===== src/rtl/stack_cpu_pkg.sv =====
// Shared types for the 8-bit stack machine: field widths, opcode and controller state encodings.
package stack_cpu_pkg;

  localparam int OPC_W  = 3;
  localparam int ADDR_W = 5;
  localparam int DATA_W = 8;

  typedef enum logic [OPC_W-1:0] {
    OP_ADD   = 3'd0,
    OP_SUB   = 3'd1,
    OP_AND   = 3'd2,
    OP_NOT   = 3'd3,
    OP_PUSH  = 3'd4,
    OP_POP   = 3'd5,
    OP_JUMP  = 3'd6,
    OP_JUMPZ = 3'd7
  } opcode_t;

  typedef enum logic [1:0] {
    ST_IDLE  = 2'd0,
    ST_FETCH = 2'd1,
    ST_EXEC  = 2'd2,
    ST_HALT  = 2'd3
  } state_t;

  function automatic logic is_binop(opcode_t op);
    return (op == OP_ADD) || (op == OP_SUB) || (op == OP_AND);
  endfunction

endpackage


===== src/rtl/stack_core_ctrl_stack_file.sv =====
// Operand stack register file: single-cycle push/pop/top-or-NOS rewrite, no internal backpressure.
// Callers guarantee push only when not full and pop/rewrite only with enough entries.
module stack_file
  import stack_cpu_pkg::*;
#(
  parameter int DEPTH = 8,
  localparam int IW = $clog2(DEPTH),
  localparam int CW = IW + 1
) (
  input  logic              clk,
  input  logic              rst_n,
  input  logic              clear_i,
  input  logic              push_i,
  input  logic [DATA_W-1:0] push_dat_i,
  input  logic              pop_i,
  input  logic              wr_top_i,
  input  logic              wr_nos_i,
  input  logic [DATA_W-1:0] wr_dat_i,
  output logic [DATA_W-1:0] tos_o,
  output logic [DATA_W-1:0] nos_o,
  output logic [CW-1:0]     depth_o,
  output logic              full_o,
  output logic              empty_o
);

  logic [DATA_W-1:0] stk_q [DEPTH];
  logic [CW-1:0]     depth_q;
  logic [IW-1:0]     top_idx, nos_idx, push_idx;

  assign top_idx  = IW'(depth_q - CW'(1));
  assign nos_idx  = IW'(depth_q - CW'(2));
  assign push_idx = depth_q[IW-1:0];

  assign empty_o = (depth_q == '0);
  assign full_o  = (depth_q == CW'(DEPTH));
  assign depth_o = depth_q;
  assign tos_o   = empty_o ? '0 : stk_q[top_idx];
  assign nos_o   = (depth_q >= CW'(2)) ? stk_q[nos_idx] : '0;

  // A binary op rewrites NOS and pops in the same cycle, leaving the result on top.
  always_ff @(posedge clk or negedge rst_n) begin
    if (!rst_n) begin
      depth_q <= '0;
      for (int i = 0; i < DEPTH; i++) stk_q[i] <= '0;
    end else if (clear_i) begin
      depth_q <= '0;
    end else begin
      if (push_i)   stk_q[push_idx] <= push_dat_i;
      if (wr_top_i) stk_q[top_idx]  <= wr_dat_i;
      if (wr_nos_i) stk_q[nos_idx]  <= wr_dat_i;
      if (push_i)     depth_q <= depth_q + CW'(1);
      else if (pop_i) depth_q <= depth_q - CW'(1);
    end
  end

endmodule


===== src/rtl/stack_core_ctrl.sv =====
// Two-cycle FETCH/EXEC controller for the stack machine; sole master of the unified 32x8 memory.
// No backpressure: start is honoured only from IDLE/HALT, memory read data is used combinationally.
module stack_core_ctrl
  import stack_cpu_pkg::*;
#(
  parameter int               STACK_DEPTH = 8,
  parameter logic [ADDR_W-1:0] RESET_PC   = 5'd0
) (
  input  logic                           clk,
  input  logic                           rst_n,
  input  logic                           start,
  output logic [ADDR_W-1:0]              mem_address,
  output logic                           mem_write_enable,
  output logic [DATA_W-1:0]              mem_write_data,
  input  logic [DATA_W-1:0]              mem_read_data,
  output logic [ADDR_W-1:0]              pc,
  output logic [DATA_W-1:0]              tos,
  output logic [$clog2(STACK_DEPTH):0]   depth,
  output logic                           busy,
  output logic                           error
);

  localparam int CW = $clog2(STACK_DEPTH) + 1;

  state_t            state_q;
  logic [ADDR_W-1:0] pc_q;
  logic [DATA_W-1:0] ir_q;
  logic              error_q;

  opcode_t           op;
  logic [ADDR_W-1:0] op_addr;
  logic [DATA_W-1:0] st_tos, st_nos, alu_res;
  logic [CW-1:0]     st_depth;
  logic              st_full, st_empty;
  logic              fault, in_exec, exec_ok, start_ok, mem_op;

  assign op       = opcode_t'(ir_q[DATA_W-1 -: OPC_W]);
  assign op_addr  = ir_q[ADDR_W-1:0];
  assign in_exec  = (state_q == ST_EXEC);
  assign exec_ok  = in_exec && !fault;
  assign start_ok = start && (state_q == ST_IDLE || state_q == ST_HALT);
  assign mem_op   = (op == OP_PUSH) || (op == OP_POP);

  always_comb begin
    fault = 1'b0;
    case (op)
      OP_ADD, OP_SUB, OP_AND:   fault = (st_depth < CW'(2));
      OP_NOT, OP_POP, OP_JUMPZ: fault = st_empty;
      OP_PUSH:                  fault = st_full;
      default:                  fault = 1'b0;
    endcase
  end

  always_comb begin
    alu_res = '0;
    case (op)
      OP_ADD:  alu_res = st_nos + st_tos;
      OP_SUB:  alu_res = st_nos - st_tos;
      OP_AND:  alu_res = st_nos & st_tos;
      OP_NOT:  alu_res = ~st_tos;
      default: alu_res = '0;
    endcase
  end

  // Memory strobes decode only registered state/ir, so they are stable well before negedge.
  assign mem_address      = (in_exec && mem_op) ? op_addr : pc_q;
  assign mem_write_enable = exec_ok && (op == OP_POP);
  assign mem_write_data   = (in_exec && op == OP_POP) ? st_tos : '0;

  stack_file #(.DEPTH(STACK_DEPTH)) u_stack (
    .clk        (clk),
    .rst_n      (rst_n),
    .clear_i    (start_ok),
    .push_i     (exec_ok && op == OP_PUSH),
    .push_dat_i (mem_read_data),
    .pop_i      (exec_ok && (is_binop(op) || op == OP_POP)),
    .wr_top_i   (exec_ok && op == OP_NOT),
    .wr_nos_i   (exec_ok && is_binop(op)),
    .wr_dat_i   (alu_res),
    .tos_o      (st_tos),
    .nos_o      (st_nos),
    .depth_o    (st_depth),
    .full_o     (st_full),
    .empty_o    (st_empty)
  );

  always_ff @(posedge clk or negedge rst_n) begin
    if (!rst_n) begin
      state_q <= ST_IDLE;
      pc_q    <= RESET_PC;
      ir_q    <= '0;
      error_q <= 1'b0;
    end else begin
      case (state_q)
        ST_IDLE, ST_HALT: begin
          if (start) begin
            state_q <= ST_FETCH;
            pc_q    <= RESET_PC;
            error_q <= 1'b0;
          end
        end
        ST_FETCH: begin
          ir_q    <= mem_read_data;
          pc_q    <= pc_q + ADDR_W'(1);
          state_q <= ST_EXEC;
        end
        ST_EXEC: begin
          if (fault) begin
            error_q <= 1'b1;
            state_q <= ST_HALT;
          end else begin
            state_q <= ST_FETCH;
            if (op == OP_JUMP || (op == OP_JUMPZ && st_tos == '0)) pc_q <= op_addr;
          end
        end
        default: state_q <= ST_IDLE;
      endcase
    end
  end

  assign pc    = pc_q;
  assign tos   = st_tos;
  assign depth = st_depth;
  assign busy  = (state_q == ST_FETCH) || (state_q == ST_EXEC);
  assign error = error_q;

endmodule

===== config.mk =====
export PLATFORM = ihp-sg13g2
export DESIGN_NAME = stack_core_ctrl
export DESIGN_NICKNAME = d
export VERILOG_FILES = /design/src/rtl/stack_cpu_pkg.sv /design/src/rtl/stack_core_ctrl_stack_file.sv /design/src/rtl/stack_core_ctrl.sv
export SDC_FILE = /design/constraint.sdc
export NUM_CORES = 1
export LEC_CHECK = 0
export ABC_AREA = 1
export BUFFER_PORTS_ARGS = -buffer_cell sg13g2_buf_2
export CAP_MARGIN = 10
export CORE_MARGIN = 17
export CORE_UTILIZATION = 40
export DETAILED_ROUTE_END_ITERATION = 16
export GPL_TIMING_DRIVEN = 0
export PLACE_DENSITY_LB_ADDON = 0.25
export SLEW_MARGIN = 25
export SYNTH_ARGS = -nofsm -noshare
export SYNTH_HDL_FRONTEND = slang
export SYNTH_SLANG_ARGS = --single-unit
export TNS_END_PERCENT = 100

===== constraint.sdc =====
create_clock -name clk -period 2.5 [get_ports clk]
set_input_delay 0.5 -clock clk [delete_from_list [all_inputs] [get_ports clk]]
set_output_delay 0.5 -clock clk [all_outputs]
set_load 0.01 [all_outputs]

===== ihp-sg13g2_excerpts/config.mk =====
# Excerpt of ihp-sg13g2/config.mk
# A value set with ?= is a default, which the design's own settings replace.
export DONT_USE_CELLS += \
sg13g2_lgcp_1 \
sg13g2_sighold \
sg13g2_slgcp_1 \
sg13g2_dfrbp_2
export IO_PLACER_V ?= Metal2
export IO_PLACER_H ?= Metal3
export MIN_ROUTING_LAYER    ?= Metal2
export MAX_ROUTING_LAYER    ?= Metal5

===== ihp-sg13g2_excerpts/tech.lef =====
# Excerpt of ihp-sg13g2/lef/sg13g2_tech.lef
LAYER Metal1
  TYPE ROUTING ;
  DIRECTION HORIZONTAL ;
  PITCH 0.42 ;
  WIDTH 0.16 ;
END Metal1
LAYER Metal2
  TYPE ROUTING ;
  DIRECTION VERTICAL ;
  PITCH 0.48 ;
  WIDTH 0.20 ;
END Metal2
LAYER Metal3
  TYPE ROUTING ;
  DIRECTION HORIZONTAL ;
  PITCH 0.42 ;
  WIDTH 0.20 ;
END Metal3
LAYER Metal4
  TYPE ROUTING ;
  DIRECTION VERTICAL ;
  PITCH 0.48 ;
  WIDTH 0.20 ;
END Metal4
LAYER Metal5
  TYPE ROUTING ;
  DIRECTION HORIZONTAL ;
  PITCH 0.42 ;
  WIDTH 0.20 ;
END Metal5
# Excerpt of ihp-sg13g2/lef/sg13g2_stdcell.lef
SITE CoreSite
  CLASS CORE ;
  SIZE 0.48 BY 3.78 ;
END CoreSite

===== ihp-sg13g2_excerpts/setRC.tcl =====
# Excerpt of ihp-sg13g2/setRC.tcl
# kohm/um and pF/um, for estimates until the routed wires are extracted.
set_layer_rc -layer Metal2 -resistance 2.53519E-03 -capacitance 1.69121E-04
set_layer_rc -layer Metal3 -resistance 1.54329E-03 -capacitance 1.82832E-04
set_layer_rc -layer Metal4 -resistance 6.31424E-04 -capacitance 1.66454E-04
set_layer_rc -layer Metal5 -resistance 6.84051E-04 -capacitance 8.57431E-05
set_wire_rc -signal -resistance 2.07259E-03 -capacitance 1.73072E-04
set_wire_rc -clock -resistance 2.48603E-03 -capacitance 1.44812E-04

===== ihp-sg13g2_excerpts/cells.lib =====
/* Excerpt of the cell library that the flow read, with its values unchanged. Cells: for some kinds
   of gate, the type with the most total area after synthesis of run 1. Some cells of the worst
   setup path after synthesis of run 1 are included. Some of that path's arcs have their delay
   table, in full. Everything else is left out. */
/* ihp-sg13g2/lib/sg13g2_stdcell_typ_1p20V_25C.lib */
library (sg13g2_stdcell_typ_1p20V_25C) {
  delay_model : table_lookup;
  capacitive_load_unit (1,pf);
  leakage_power_unit : "1pW";
  time_unit : "1ns";
  voltage_unit : "1V";
  nom_temperature : 25;
  nom_voltage : 1.2;
  operating_conditions (sg13g2_stdcell_typ_1p20V_25C) {
    process : 1;
    temperature : 25;
    voltage : 1.2;
  }
  lu_table_template (TIMING_DELAY_7x7ds1) {
    variable_1 : input_net_transition;
    variable_2 : total_output_net_capacitance;
  }
  cell (sg13g2_a22oi_1) {
    area : 10.8486;
    cell_leakage_power : 138.865;
    pin (Y) {
      direction : "output";
      function : "!((A1*A2)+(B1*B2))";
    }
    pin (A1) {
      direction : "input";
      capacitance : 0.00310361;
    }
    pin (A2) {
      direction : "input";
      capacitance : 0.00309569;
    }
    pin (B1) {
      direction : "input";
      capacitance : 0.00303787;
    }
    pin (B2) {
      direction : "input";
      capacitance : 0.00301539;
    }
  }
  cell (sg13g2_buf_8) {
    area : 23.5872;
    pin (X) {
      direction : "output";
      function : "A";
      timing () {
        related_pin : "A";
        timing_sense : positive_unate;
        timing_type : combinational;
        cell_fall (TIMING_DELAY_7x7ds1) {
          index_1 ("0.0186, 0.0966, 0.174, 0.3294, 0.6408, 1.263, 2.5074");
          index_2 ("0.001, 0.1872, 0.312, 0.5184, 0.864, 1.44, 2.4");
          values ( \
            "0.0630408, 0.128584, 0.164302, 0.222447, 0.319423, 0.480942, 0.749679", \
            "0.100198, 0.166951, 0.202729, 0.260967, 0.357986, 0.519298, 0.787991", \
            "0.124937, 0.193854, 0.229647, 0.287936, 0.384826, 0.546217, 0.814808", \
            "0.160674, 0.234479, 0.270332, 0.328381, 0.425315, 0.58644, 0.855168", \
            "0.209615, 0.292884, 0.329405, 0.386781, 0.483137, 0.643491, 0.912004", \
            "0.270826, 0.368124, 0.405768, 0.465241, 0.5607, 0.720198, 0.98756", \
            "0.347584, 0.465706, 0.509064, 0.569767, 0.666411, 0.82741, 1.09411" \
          );
        }
      }
    }
    pin (A) {
      direction : "input";
      capacitance : 0.00856578;
    }
  }
  cell (sg13g2_dfrbpq_1) {
    area : 48.9888;
    cell_leakage_power : 510.516;
    pin (Q) {
      direction : "output";
      function : "IQ";
    }
    pin (CLK) {
      direction : "input";
      capacitance : 0.00276968;
    }
    pin (D) {
      direction : "input";
      capacitance : 0.00141962;
    }
    pin (RESET_B) {
      direction : "input";
      capacitance : 0.00508666;
    }
    ff (IQ,IQN) {
      clear : "RESET_B'";
      clocked_on : "CLK";
      next_state : "D";
    }
  }
  cell (sg13g2_nand2_1) {
    area : 7.2576;
    cell_leakage_power : 81.2456;
    pin (Y) {
      direction : "output";
      function : "!(A*B)";
    }
    pin (A) {
      direction : "input";
      capacitance : 0.00288593;
    }
    pin (B) {
      direction : "input";
      capacitance : 0.00297812;
    }
  }
  cell (sg13g2_nand3_1) {
    area : 9.072;
    pin (Y) {
      direction : "output";
      function : "!(A*B*C)";
      timing () {
        related_pin : "A";
        timing_sense : negative_unate;
        timing_type : combinational;
        cell_fall (TIMING_DELAY_7x7ds1) {
          index_1 ("0.0186, 0.0966, 0.174, 0.3294, 0.6408, 1.263, 2.5074");
          index_2 ("0.001, 0.0234, 0.039, 0.0648, 0.108, 0.18, 0.3");
          values ( \
            "0.0439296, 0.180243, 0.273306, 0.426913, 0.684112, 1.11264, 1.82685", \
            "0.0694206, 0.217081, 0.310674, 0.464647, 0.722055, 1.15111, 1.86538", \
            "0.0856332, 0.252329, 0.347774, 0.502035, 0.759518, 1.18809, 1.90242", \
            "0.108146, 0.311207, 0.416124, 0.575859, 0.834069, 1.2623, 1.97746", \
            "0.140848, 0.401689, 0.527262, 0.708536, 0.98259, 1.41476, 2.12781", \
            "0.187646, 0.531913, 0.692326, 0.915855, 1.23504, 1.70455, 2.43509", \
            "0.254861, 0.712685, 0.926169, 1.21319, 1.61689, 2.17871, 2.99382" \
          );
        }
      }
    }
    pin (A) {
      direction : "input";
      capacitance : 0.00287977;
    }
    pin (B) {
      direction : "input";
      capacitance : 0.00300949;
    }
    pin (C) {
      direction : "input";
      capacitance : 0.00297917;
    }
  }
  cell (sg13g2_nor2_1) {
    area : 7.2576;
    cell_leakage_power : 82.9235;
    pin (Y) {
      direction : "output";
      function : "!(A+B)";
    }
    pin (A) {
      direction : "input";
      capacitance : 0.00304068;
    }
    pin (B) {
      direction : "input";
      capacitance : 0.00291906;
    }
  }
  cell (sg13g2_nor2_2) {
    area : 10.8864;
    pin (Y) {
      direction : "output";
      function : "!(A+B)";
      timing () {
        related_pin : "B";
        timing_sense : negative_unate;
        timing_type : combinational;
        cell_rise (TIMING_DELAY_7x7ds1) {
          index_1 ("0.0186, 0.0966, 0.174, 0.3294, 0.6408, 1.263, 2.5074");
          index_2 ("0.001, 0.0234, 0.039, 0.0648, 0.108, 0.18, 0.3");
          values ( \
            "0.0310609, 0.0993172, 0.144975, 0.219761, 0.344584, 0.552478, 0.899323", \
            "0.0515849, 0.133242, 0.179925, 0.255235, 0.380412, 0.588677, 0.935714", \
            "0.062146, 0.161613, 0.212425, 0.289809, 0.415365, 0.623506, 0.970105", \
            "0.0767924, 0.204997, 0.266687, 0.354271, 0.486423, 0.696637, 1.04305", \
            "0.0960221, 0.26652, 0.346924, 0.456857, 0.612191, 0.839146, 1.19266", \
            "0.121341, 0.34647, 0.454533, 0.599503, 0.797765, 1.07213, 1.46405", \
            "0.153764, 0.45101, 0.594452, 0.790402, 1.05603, 1.41106, 1.90204" \
          );
        }
      }
    }
    pin (A) {
      direction : "input";
      capacitance : 0.00580332;
    }
    pin (B) {
      direction : "input";
      capacitance : 0.00560432;
    }
  }
}

# After elaboration in Yosys (flattened, before gate mapping)
# Cells that the tools add are included.
# W data, S select, Z words.
[classes]
n_addsub = 6
multipliers = 0
div = 0
n_lt_le_gt_ge = 8
eq_ne = 15
n_shift = 0
mux = 39
bitwise_logic = 5
n_reduce_logical = 32
[op_table]
columns = ["op", "n"]
rows = [
  ["$mux W64", 5],
  ["$bwmux W64", 3],
  ["$mux W8", 10],
  ["$demux W8 S3", 3],
  ["$bmux W8 S3", 2],
  ["$pmux W8 S4", 1],
  ["$mux W5", 4],
  ["$pmux W5 S3", 1],
  ["$logic_and A1 B1 Y1", 13],
  ["$eq A3 B3 Y1 const B", 4],
  ["$ge A4 B4 Y1 const B", 3],
  ["$lt A4 B1 Y1 const B", 3],
  ["$mux W4", 3],
  ["$not A3 Y4", 3],
  ["$add A8 B8 Y8", 1],
  ["$and A8 B8 Y8", 1],
  ["$logic_not A8 Y1", 1],
  ["$not A8 Y8", 1],
  ["$sub A8 B8 Y8", 1],
  ["$logic_or A1 B1 Y1", 7],
  ["$eq A3 B2 Y1 const B", 2],
  ["$ne A2 B2 Y1 const B", 3],
  ["$pmux W2 S3", 1],
  ["$reduce_and A3 Y1", 2],
  ["other kinds (23)", 27],
]
[totals]
register_bits = 84
latch_bits = 0
ramBits = 0
romBits = 0
in_bits = 11
output_inout_bits = 33
wordCells = 118
memories = 0

# Depth between registers and ports, before layout
# Gate-level depths: netlist of run 1.
[depth]
ltp_word = 13
ltp_mapped = 28

# Hierarchy
# A second synthesis of run 1 with hierarchy kept.
[unflattened]
hier_cells = 1034
area_unflattened_um2 = 11876.1
[by_module_without_submodules]
columns = ["module", "n_inst", "cells_each", "area_per_inst_um2"]
rows = [
  ["stack_file", 1, 813, 9294.3],
  ["stack_core_ctrl", 1, 221, 2581.7],
]

# Least setup slack after synthesis of run 1
# Ideal clock, no wire load.
[synth_timing]
path_kind = "reg2reg"
start = "register u_stack.depth_q[1], in the netlist u_stack.depth_o[1]"
end = "register u_stack.stk_q[39] in the netlist's numbering"
setup_ns = 0.125
t_arrival_ns = 2.086
path_slack_ns = 0.289
path_stages_with_launch = 24
n_path_buf = 2
period_less_slack_ns = 2.211
path_cell_list = "dfrbpq_1 > buf_8 > nor2_2 > xnor2_1 > buf_8 > nor3_1 > nor2_2 > inv_2 > nand3_1 > nor2_2 > nor2_1 > xnor2_1 > xor2_1 > nand2_2 > nand2_2 > nand2_2 > nand2_2 > nand2_2 > nand2_1 > nand2_1 > nand3_1 > nand2_2 > nand2_1 > nand3_1"
[synth_via]
elab_chain_cells = 13
elab_cells_between_ends = 51
[synth_rtl]
columns = ["item", "line", "text"]
rows = [
  ["start, declared", "stack_core_ctrl_stack_file.sv:27", "logic [CW-1:0] depth_q;"],
  ["start signal, assigned", "stack_core_ctrl_stack_file.sv:51", "if (push_i) depth_q <= depth_q + CW'(1);"],
  ["start signal, assigned", "stack_core_ctrl_stack_file.sv:52", "else if (pop_i) depth_q <= depth_q - CW'(1);"],
  ["$sub A4 B1 Y4", "n/a", ""],
  ["$not A3 Y4 (not written as such)", "stack_core_ctrl_stack_file.sv:37", "assign tos_o = empty_o ? '0 : stk_q[top_idx];"],
  ["$bmux W8 S3", "stack_core_ctrl_stack_file.sv:37", ""],
  ["$mux W8 (not written as such) (2 in a row)", "stack_core_ctrl_stack_file.sv:37", ""],
  ["$mux W8 *", "stack_core_ctrl_stack_file.sv:37", ""],
  ["via tos[0]", "stack_core_ctrl.sv:17", "output logic [DATA_W-1:0] tos,"],
  ["$sub A8 B8 Y8 or $add A8 B8 Y8 (tied branches)", "stack_core_ctrl.sv:58, stack_core_ctrl.sv:57", ""],
  ["$pmux W8 S4 *", "stack_core_ctrl.sv:56", "case (op)"],
  ["$bwmux W64", "stack_core_ctrl_stack_file.sv:49", "if (wr_top_i) stk_q[top_idx] <= wr_dat_i;"],
  ["$mux W64", "stack_core_ctrl_stack_file.sv:49", ""],
  ["$mux W64", "stack_core_ctrl_stack_file.sv:45", "end else if (clear_i) begin"],
  ["$bwmux W64", "stack_core_ctrl_stack_file.sv:50", "if (wr_nos_i) stk_q[nos_idx] <= wr_dat_i;"],
  ["$mux W64 *", "stack_core_ctrl_stack_file.sv:50", ""],
  ["end signal, assigned by index", "stack_core_ctrl_stack_file.sv:48", "if (push_i) stk_q[push_idx] <= push_dat_i;"],
  ["end signal, assigned by index", "stack_core_ctrl_stack_file.sv:49", ""],
  ["end signal, assigned by index", "stack_core_ctrl_stack_file.sv:50", ""],
  ["end, declared", "stack_core_ctrl_stack_file.sv:26", "logic [DATA_W-1:0] stk_q [DEPTH];"],
]
# Mark *: on every way through the listed nets, which the timed path passes. The rest lies on a longest branch. The select of a mux whose other input is x is not followed.
# A chain may end at the register's enable or synchronous reset.

# Worst setup path in the final report of run 1
[layout_timing]
start = "register u_stack.depth_q[1], in the netlist u_stack.depth_o[1]"
end = "register u_stack.stk_q[38] in the netlist's numbering"
[layout_via]
elab_chain_cells = 13
elab_cells_between_ends = 51
[layout_rtl]
columns = ["item", "line", "text"]
rows = [
  ["$sub A4 B1 Y4, or another cell as far along", "n/a", ""],
  ["$not A3 Y4 (not written as such), or another cell as far along", "stack_core_ctrl_stack_file.sv:37, stack_core_ctrl_stack_file.sv:49", ""],
  ["$bmux W8 S3, or another cell as far along", "stack_core_ctrl_stack_file.sv:37", ""],
  ["$mux W8 (on tied branches)", "stack_core_ctrl_stack_file.sv:37, stack_core_ctrl_stack_file.sv:38, stack_core_ctrl_stack_file.sv:48", ""],
  ["$mux W8 (not written as such), or another cell as far along", "stack_core_ctrl_stack_file.sv:37", ""],
  ["$mux W8, or another cell as far along", "stack_core_ctrl_stack_file.sv:37", ""],
  ["$sub A8 B8 Y8, or another cell as far along", "stack_core_ctrl.sv:58", "OP_SUB: alu_res = st_nos - st_tos;"],
  ["$pmux W8 S4 or $mux W64 (tied branches)", "stack_core_ctrl.sv:56, stack_core_ctrl_stack_file.sv:45", ""],
  ["$bwmux W64", "stack_core_ctrl_stack_file.sv:49", ""],
  ["$mux W64", "stack_core_ctrl_stack_file.sv:49", ""],
  ["$mux W64", "stack_core_ctrl_stack_file.sv:45", ""],
  ["$bwmux W64", "stack_core_ctrl_stack_file.sv:50", ""],
  ["$mux W64 *", "stack_core_ctrl_stack_file.sv:50", ""],
]
# Mark *: on every way between the ends. The rest lies on a longest branch, timed or not. The select of a mux whose other input is x is not followed.

# The excerpt's cells in the synthesized netlist of run 1
[synth_cell_usage]
columns = ["cell", "n", "total_area_um2"]
rows = [
  ["dfrbpq_1", 84, 4115.1],
  ["nand2_1", 266, 1930.5],
  ["nand3_1", 94, 852.8],
  ["a22oi_1", 63, 683.5],
  ["nor2_1", 59, 428.2],
  ["nor2_2", 6, 65.3],
  ["buf_8", 2, 47.2],
  ["other types (21)", 247, 2179.1],
  ["all cells", 821, 10301.6],
]

# Cell delays on the worst setup path before layout of run 1
# Ideal clock, no wire load.
[synth_path_start]
path_kind = "reg2reg"
launch_clk_at_ns = 0.0000
[synth_arcs]
columns = ["cell", "pins", "edges", "input_slew_ns", "output_load_pF", "cell_delay_ns", "t_out_ns"]
rows = [
  ["dfrbpq_1", "CLK -> Q", "rise -> fall", 0.0000, 0.0184, 0.1879, 0.1879],
  ["buf_8", "A -> X", "fall -> fall", 0.0644, 0.0316, 0.0958, 0.2837],
  ["nor2_2", "A -> Y", "fall -> rise", 0.0288, 0.0251, 0.1152, 0.3988],
  ["xnor2_1", "B -> Y", "rise -> fall", 0.1246, 0.0141, 0.1385, 0.5373],
  ["buf_8", "A -> X", "fall -> fall", 0.1023, 0.0296, 0.1123, 0.6496],
  ["nor3_1", "A -> Y", "fall -> rise", 0.0294, 0.0116, 0.1749, 0.8246],
  ["nor2_2", "A -> Y", "rise -> fall", 0.1834, 0.0246, 0.1244, 0.9490],
  ["inv_2", "A -> Y", "fall -> rise", 0.0842, 0.0123, 0.0530, 1.0020],
  ["nand3_1", "C -> Y", "rise -> fall", 0.0438, 0.0110, 0.1264, 1.1284],
  ["nor2_2", "B -> Y", "fall -> rise", 0.1161, 0.0089, 0.0846, 1.2130],
  ["nor2_1", "B -> Y", "rise -> fall", 0.0705, 0.0051, 0.0485, 1.2616],
  ["xnor2_1", "B -> Y", "fall -> rise", 0.0455, 0.0081, 0.1002, 1.3618],
  ["xor2_1", "B -> X", "rise -> rise", 0.1027, 0.0090, 0.1543, 1.5161],
  ["nand2_2", "B -> Y", "rise -> fall", 0.1088, 0.0083, 0.0780, 1.5941],
  ["nand2_2", "A -> Y", "fall -> rise", 0.0463, 0.0087, 0.0396, 1.6336],
  ["nand2_2", "A -> Y", "rise -> fall", 0.0382, 0.0083, 0.0500, 1.6836],
  ["nand2_2", "A -> Y", "fall -> rise", 0.0470, 0.0087, 0.0398, 1.7234],
  ["nand2_2", "A -> Y", "rise -> fall", 0.0376, 0.0085, 0.0502, 1.7736],
  ["nand2_1", "A -> Y", "fall -> rise", 0.0474, 0.0029, 0.0367, 1.8103],
  ["nand2_1", "A -> Y", "rise -> fall", 0.0335, 0.0028, 0.0425, 1.8528],
  ["nand3_1", "A -> Y", "fall -> rise", 0.0358, 0.0057, 0.0451, 1.8979],
  ["nand2_2", "A -> Y", "rise -> fall", 0.0489, 0.0228, 0.0875, 1.9854],
  ["nand2_1", "A -> Y", "fall -> rise", 0.0836, 0.0029, 0.0472, 2.0326],
  ["nand3_1", "A -> Y", "rise -> fall", 0.0394, 0.0014, 0.0534, 2.0860],
]
[synth_capture]
t_arrival_ns = 2.0860
required_time_ns = 2.3747
path_slack_ns = 0.2886

==> results.cfg, run 1 <==
[outcome]
run_status = complete, but fails checks
violations = max-fanout violations, negative setup slack

[route]
via_count = 6458
vias_per_cell = 6.46
detail_route.first_pass.iterations = 5
postRouteAntennaNets = 0
wl_per_cell_um = 29.4
routed_wl_um = 29400
drc_errors = 0
drtIter0Drc = 484

[sta]
worst_slack_ns = -0.128
fin_skew_ns = 0.0154
drv_fanout = 1
max_clock_freq_mhz = 381
rsz0062_at_grt = yes
finalCriticalPeriod_ns = 2.63
slew_headroom = 0.785
tightest_slew_ns = 0.539
finalMaxSlewViolations = 0
hold_viol = 0
holdWs_ns = 0.304
setup_violations = 32
post-route-period-util = 1.05

[clocking]
cts.sinks = 84
numCtsBuffers = 17
clk_pin_slew_ns = 0.03
cts_tree = done
cts_max_level = 4
cts_root_buffer = buf_8
clock_path_buffers = 2
cts_hold_buffers = 0
clk_latency_ns = 0.31

[critical_path]
start_kind = flop
reg2reg_to = u_stack.stk_q[38]$_DFFE_PN0N_
cp_slowest_cell = o21ai_1
ff2ff_path_depth = 28
arrival_ns = 2.81
critPathMaxStageDelay_ns = 0.25
crit_top_cell = nand2_2
r2r-start = u_stack.depth_o[1]$_DFFE_PN0P_
cp_data_required_time_ns = 2.68
path_max_fanout = 8
cp-end-kind = flop
criticalPathCategory = flop to flop
ff2ff_setup_slack_ns = -0.13

[synth]
synthFlopType = dfrbpq_1
synth_seq_cells = 84
synth.top_cell.area_share = 0.399
synth.area.top_cells = dfrbpq_1, nand2_1, nand3_1, a22oi_1, nor2_1
syn-cell-area_um2 = 10300
synth_cells = 821
yosysUniqueCellTypes = 28
seq_area_frac_synth = 0.399
yosysWarnings = 1
yosysTopAreaCell = dfrbpq_1
syn-num-nets = 832
syn_avg_cell_area_um2 = 12.6

[grt]
busiest_layer = Metal2
grtUsagemetal3 = 0.166
metal2_usage = 0.236
global_route.usage.metal4 = 0.00892
grt_pass1_wl_um = 43400
grt_max_degree = 17
grt-ovfl-total = 0
grt_use_total = 0.101
grt_pass1_vias = 6099
antenna_found_initial = 0

[placement]
place_congestion = 0.507
port_buffers = 35
dp_hpwl_um = 22000

[die]
initial_core_util = 0.416
nWellTaps = 0
io-pin-count = 44
coreArea_um2 = 24800
die-area_um2 = 37800
core.rowCount = 41
die_y_um = 195
dieWidth_um = 195

[final_layout]
antenna_cells = 0
syn_to_final_growth_pct = 24.5
num-fill-cells = 1468
drive_above_1_share = 0.173
nets = 1001

[hold_path]
whs_endpoint = error$_DFFE_PN0P_
hp-class = flop to flop
min_from = error$_DFFE_PN0P_
min_path_cells = 2

[job]
max-cap-violations = 0
-- worst max-delay path: cells and delay by family (launching register included) --
kind                   cells  cell delay [ns]
buffers and inverters      8             0.76
and+or+nand+nor           17             1.06
AOI/OAI and AO/OA          3             0.45
DFF                        1             0.21
-- flip-flops by register name, summed over array words and instances (netlist names) --
name and cells:
u_stack.stk_q 64, ir_q 8, pc 5, u_stack.depth_o 4, state_q 2, error 1
-- cells by family (layout without fill, tap and decap cells) --
logic type             Yosys count  after routing  share of synthesized area
multiplexers                     5              5                    0.00881
buffers and inverters          107            286                     0.0712
flip-flops                      84             84                      0.399
AO/OA/AOI/OAI                  140            140                      0.138
AND/OR/NAND/NOR                471            471                      0.363
XOR/XNOR                        14             14                     0.0197
-- through the flow --
| stage | area, µm² | worst slack (ns) | util | instances | TNS [ns] |
|---|---|---|---|---|---|
| 2_1_floorplan | 10300 | 0.289 | - | 821 | 0 |
| 3_3_place_gp | 10600 | -0.301 | 0.429 | 856 | -6.48 |
| 3_5_place_dp | 11000 | -0.649 | 0.445 | 911 | -29.55 |
| 4_1_cts | 12500 | -0.0131 | 0.503 | 979 | -0.0211 |
| 5_1_grt | 12800 | -0.294 | 0.518 | 1000 | -7.62 |
| 6_report | 12800 | -0.128 | 0.518 | 1000 | -2.34 |
-- per-layer routing --
| metal | vias up | part of all wire | wire, µm |
|---|---|---|---|
| Metal5 | - | 0.0023 | 69 |
| Metal4 | 6 | 0.081 | 2370 |
| Metal3 | 305 | 0.46 | 13400 |
| Metal2 | 2994 | 0.46 | 13500 |
| Metal1 | 3153 | - | - |
-- how the worst max path moves through the flow --
stage	from	slack, ns	cells past startpoint	to
2_1_floorplan	u_stack.depth_o[1]$_DFFE_PN0P_	0.29	23	u_stack.stk_q[39]$_DFFE_PN0N_
6_report	u_stack.depth_o[1]$_DFFE_PN0P_	-0.13	28	u_stack.stk_q[38]$_DFFE_PN0N_
5_1_grt	u_stack.depth_o[1]$_DFFE_PN0P_	-0.29	27	u_stack.stk_q[39]$_DFFE_PN0N_
4_1_cts	u_stack.depth_o[0]$_DFFE_PN0P_	-0.01	23	u_stack.stk_q[54]$_DFFE_PN0N_
3_5_place_dp	u_stack.depth_o[0]$_DFFE_PN0P_	-0.65	22	u_stack.stk_q[6]$_DFFE_PN0N_
3_3_place_gp	u_stack.depth_o[1]$_DFFE_PN0P_	-0.30	23	u_stack.stk_q[54]$_DFFE_PN0N_
-- cells in the mapped netlist, types with 3 or more instances --
| cell | n |
|---|---|
| a21o_1 | 7 |
| a21oi_1 | 24 |
| a221oi_1 | 3 |
| a22oi_1 | 63 |
| and2_1 | 4 |
| buf_1 | 43 |
| buf_2 | 4 |
| dfrbpq_1 | 84 |
| inv_1 | 54 |
| mux2_1 | 5 |
| nand2_1 | 266 |
| nand2_2 | 12 |
| nand3_1 | 94 |
| nand3b_1 | 3 |
| nor2_1 | 59 |
| nor2_2 | 6 |
| nor2b_1 | 12 |
| nor3_1 | 9 |
| o21ai_1 | 43 |
| xnor2_1 | 11 |
| xor2_1 | 3 |
-- what timing repair did --
item,in CTS,in global routing
setup buffers,40,24
gates resized for setup,66,58
pin swaps,21,25
endpoints found under the setup margin,83,69
-- cell usage in the layout, fill, tap and decap left out, drive strengths merged --
master	instances
o21ai	43
nand2b	2
and3	1
and2	4
a22oi	63
a21o	7
xor2	3
dfrbpq	84
buf	218
mux2	5
inv	68
a221oi	3
nor4	2
nand2	278
a21oi	24
nand4	1
nor2b	12
xnor2	11
nand3b	3
nor2	65
nand3	94
nor3	9
-- cell type report --
class,instances,area [µm²],share of cell area
plain buffers,50,510,0.0398
multi-input cells,630,5650,0.441
flip-flops and latches,84,4120,0.321
inverters,56,323,0.0252
clock inverters,12,65.3,0.00509
repair buffers,151,1410,0.110
clock buffers,17,749,0.0584
Power of run 1 is not shown: default switching activity piles up to over one toggle a cycle in this logic, so the estimate is an artifact.
==> run 2, diff against run 1 <==
--- a/config.mk
+++ b/config.mk
@@ -17,4 +17,4 @@
 export SYNTH_ARGS = -nofsm -noshare
 export SYNTH_HDL_FRONTEND = slang
 export SYNTH_SLANG_ARGS = --single-unit
-export TNS_END_PERCENT = 100
+export TNS_END_PERCENT = 10
==> run 2 against run 1 <==
Compared with the run above: the run still ends with max-fanout violations, negative setup slack unresolved; first-iteration DRC count decreased by 2.9%; cell area decreased by 1.5%; non-clock buffer count decreased by 11; die area unchanged; global-route usage unchanged; critical endpoint is now u_stack.stk_q[6]$_DFFE_PN0N_.
==> results.cfg, run 2 (synthesis results as in run 1) <==
[route]
wl_per_cell_um = 29.4
routed_wl_um = 29100
via_count = 6361
drtIter0Drc = 470
postRouteAntennaNets = 0
detail_route.first_pass.iterations = 5
vias_per_cell = 6.43
drc_errors = 0

[clocking]
numCtsBuffers = 17
clk_pin_slew_ns = 0.03
cts.sinks = 84
cts_hold_buffers = 0
cts_max_level = 4
clock_path_buffers = 2
cts_root_buffer = buf_8
clk_latency_ns = 0.31
cts_tree = done

[critical_path]
cp-end-kind = flop
criticalPathCategory = flop to flop
cp_data_required_time_ns = 2.69
arrival_ns = 2.81
path_max_fanout = 8
start_kind = flop

[placement]
port_buffers = 35
dp_hpwl_um = 22000
dp_slack_ns = -0.649
placed_cells = 911
placed_area_um2 = 11000
place_congestion = 0.507

[sta]
rsz0062_at_grt = yes
finalCriticalPeriod_ns = 2.63
post-route-period-util = 1.05
holdWs_ns = 0.301
setup_violations = 17
slew_headroom = 0.781
fin_skew_ns = 0.0162
max_clock_freq_mhz = 381
worst_slack_ns = -0.126
hold_viol = 0
tightest_slew_ns = 0.550
finalMaxSlewViolations = 0
drv_fanout = 1

[final_layout]
stdcell_count = 989
final_common_cell = nand2_1
largest_reg_flops = 64
multi_input_area_um2 = 5580
top_register = u_stack.stk_q
syn_to_final_growth_pct = 22.7
num-fill-cells = 1476
antenna_cells = 0
nets = 990
layout.cells.most_common_list = nand2_1, buf_1, nand3_1
seqCellArea_um2 = 4120
drive_above_1_share = 0.156
final_area_um2 = 12600

[die]
core.rowCount = 41
initial_core_util = 0.416
die-area_um2 = 37800
io-pin-count = 44
dieWidth_um = 195
coreArea_um2 = 24800
die_y_um = 195
nWellTaps = 0

[grt]
grt_use_total = 0.101
metal2_usage = 0.236
grt_max_degree = 17
grt-ovfl-total = 0
busiest_layer = Metal2
grt_pass1_wl_um = 43400
antenna_found_initial = 0
grt_pass1_vias = 6100
global_route.usage.metal4 = 0.00892
grtUsagemetal3 = 0.166

[outcome]
run_status = complete, but fails checks
violations = max-fanout violations, negative setup slack

[job]
max-cap-violations = 0

[hold_path]
hp-class = flop to flop
-- run 2: worst paths after layout --
path / startpoint / to / slack (ns) / cells past startpoint
min in group asynchronous: rst_n / u_stack.depth_o[2]$_DFFE_PN0P_ / 0.75 / 3
worst max register to register: u_stack.depth_o[1]$_DFFE_PN0P_ / u_stack.stk_q[6]$_DFFE_PN0N_ / -0.13 / 23
worst min-delay path: error$_DFFE_PN0P_ / error$_DFFE_PN0P_ / 0.30 / 2
worst min register to register: error$_DFFE_PN0P_ / error$_DFFE_PN0P_ / 0.30 / 2
worst max-delay path: u_stack.depth_o[1]$_DFFE_PN0P_ / u_stack.stk_q[6]$_DFFE_PN0N_ / -0.13 / 23
max in group asynchronous: rst_n / pc[1]$_DFFE_PN0P_ / 1.19 / 5
-- run 2: per-stage QoR --
stage / util / setup TNS [ns]
floorplan: - / 0
global placement: 0.429 / -6.48
detailed placement: 0.445 / -29.55
CTS: 0.503 / -0.0211
global route: 0.510 / -8.15
finish: 0.510 / -1.67
-- run 2: metal layers --
| layer | routed length, µm | share of wire |
|---|---|---|
| Metal4 | 2340 | 0.081 |
| Metal3 | 13400 | 0.46 |
| Metal2 | 13300 | 0.46 |
| Metal5 | 56 | 0.0019 |
-- run 2: cell type report --
cell class | count | area share
timing repair buffer | 140 | 0.103
sequential | 84 | 0.326
clock inverter | 12 | 0.00517
multi-input combinational | 630 | 0.442
inverter | 56 | 0.0256
buffer | 50 | 0.0390
clock buffer | 17 | 0.0593
-- run 2: timing repair --
item                       in CTS  in global routing
setup endpoints to repair      83                 69
gates resized for setup        66                 34
pin swaps                      21                 17
setup buffers                  40                 10
-- run 2: critical path: stages (launching register included) --
cell      delay [ns]
dfrbpq_2        0.21
buf_16          0.08
nor2_2          0.09
buf_2           0.11
nand2_2         0.09
buf_1           0.10
o21ai_1         0.11
nand3_1         0.10
nand3_1         0.05
buf_2           0.11
nand3_1         0.14
nor2_2          0.11
nor2_2          0.05
xnor2_1         0.11
xor2_1          0.18
nand2_2         0.11
nand2_2         0.05
nand2_2         0.06
nand2_2         0.06
nor2_1          0.05
o21ai_1         0.24
buf_4           0.21
nand2_1         0.06
nand3_1         0.04
Power of run 2 is left out for the same reason.
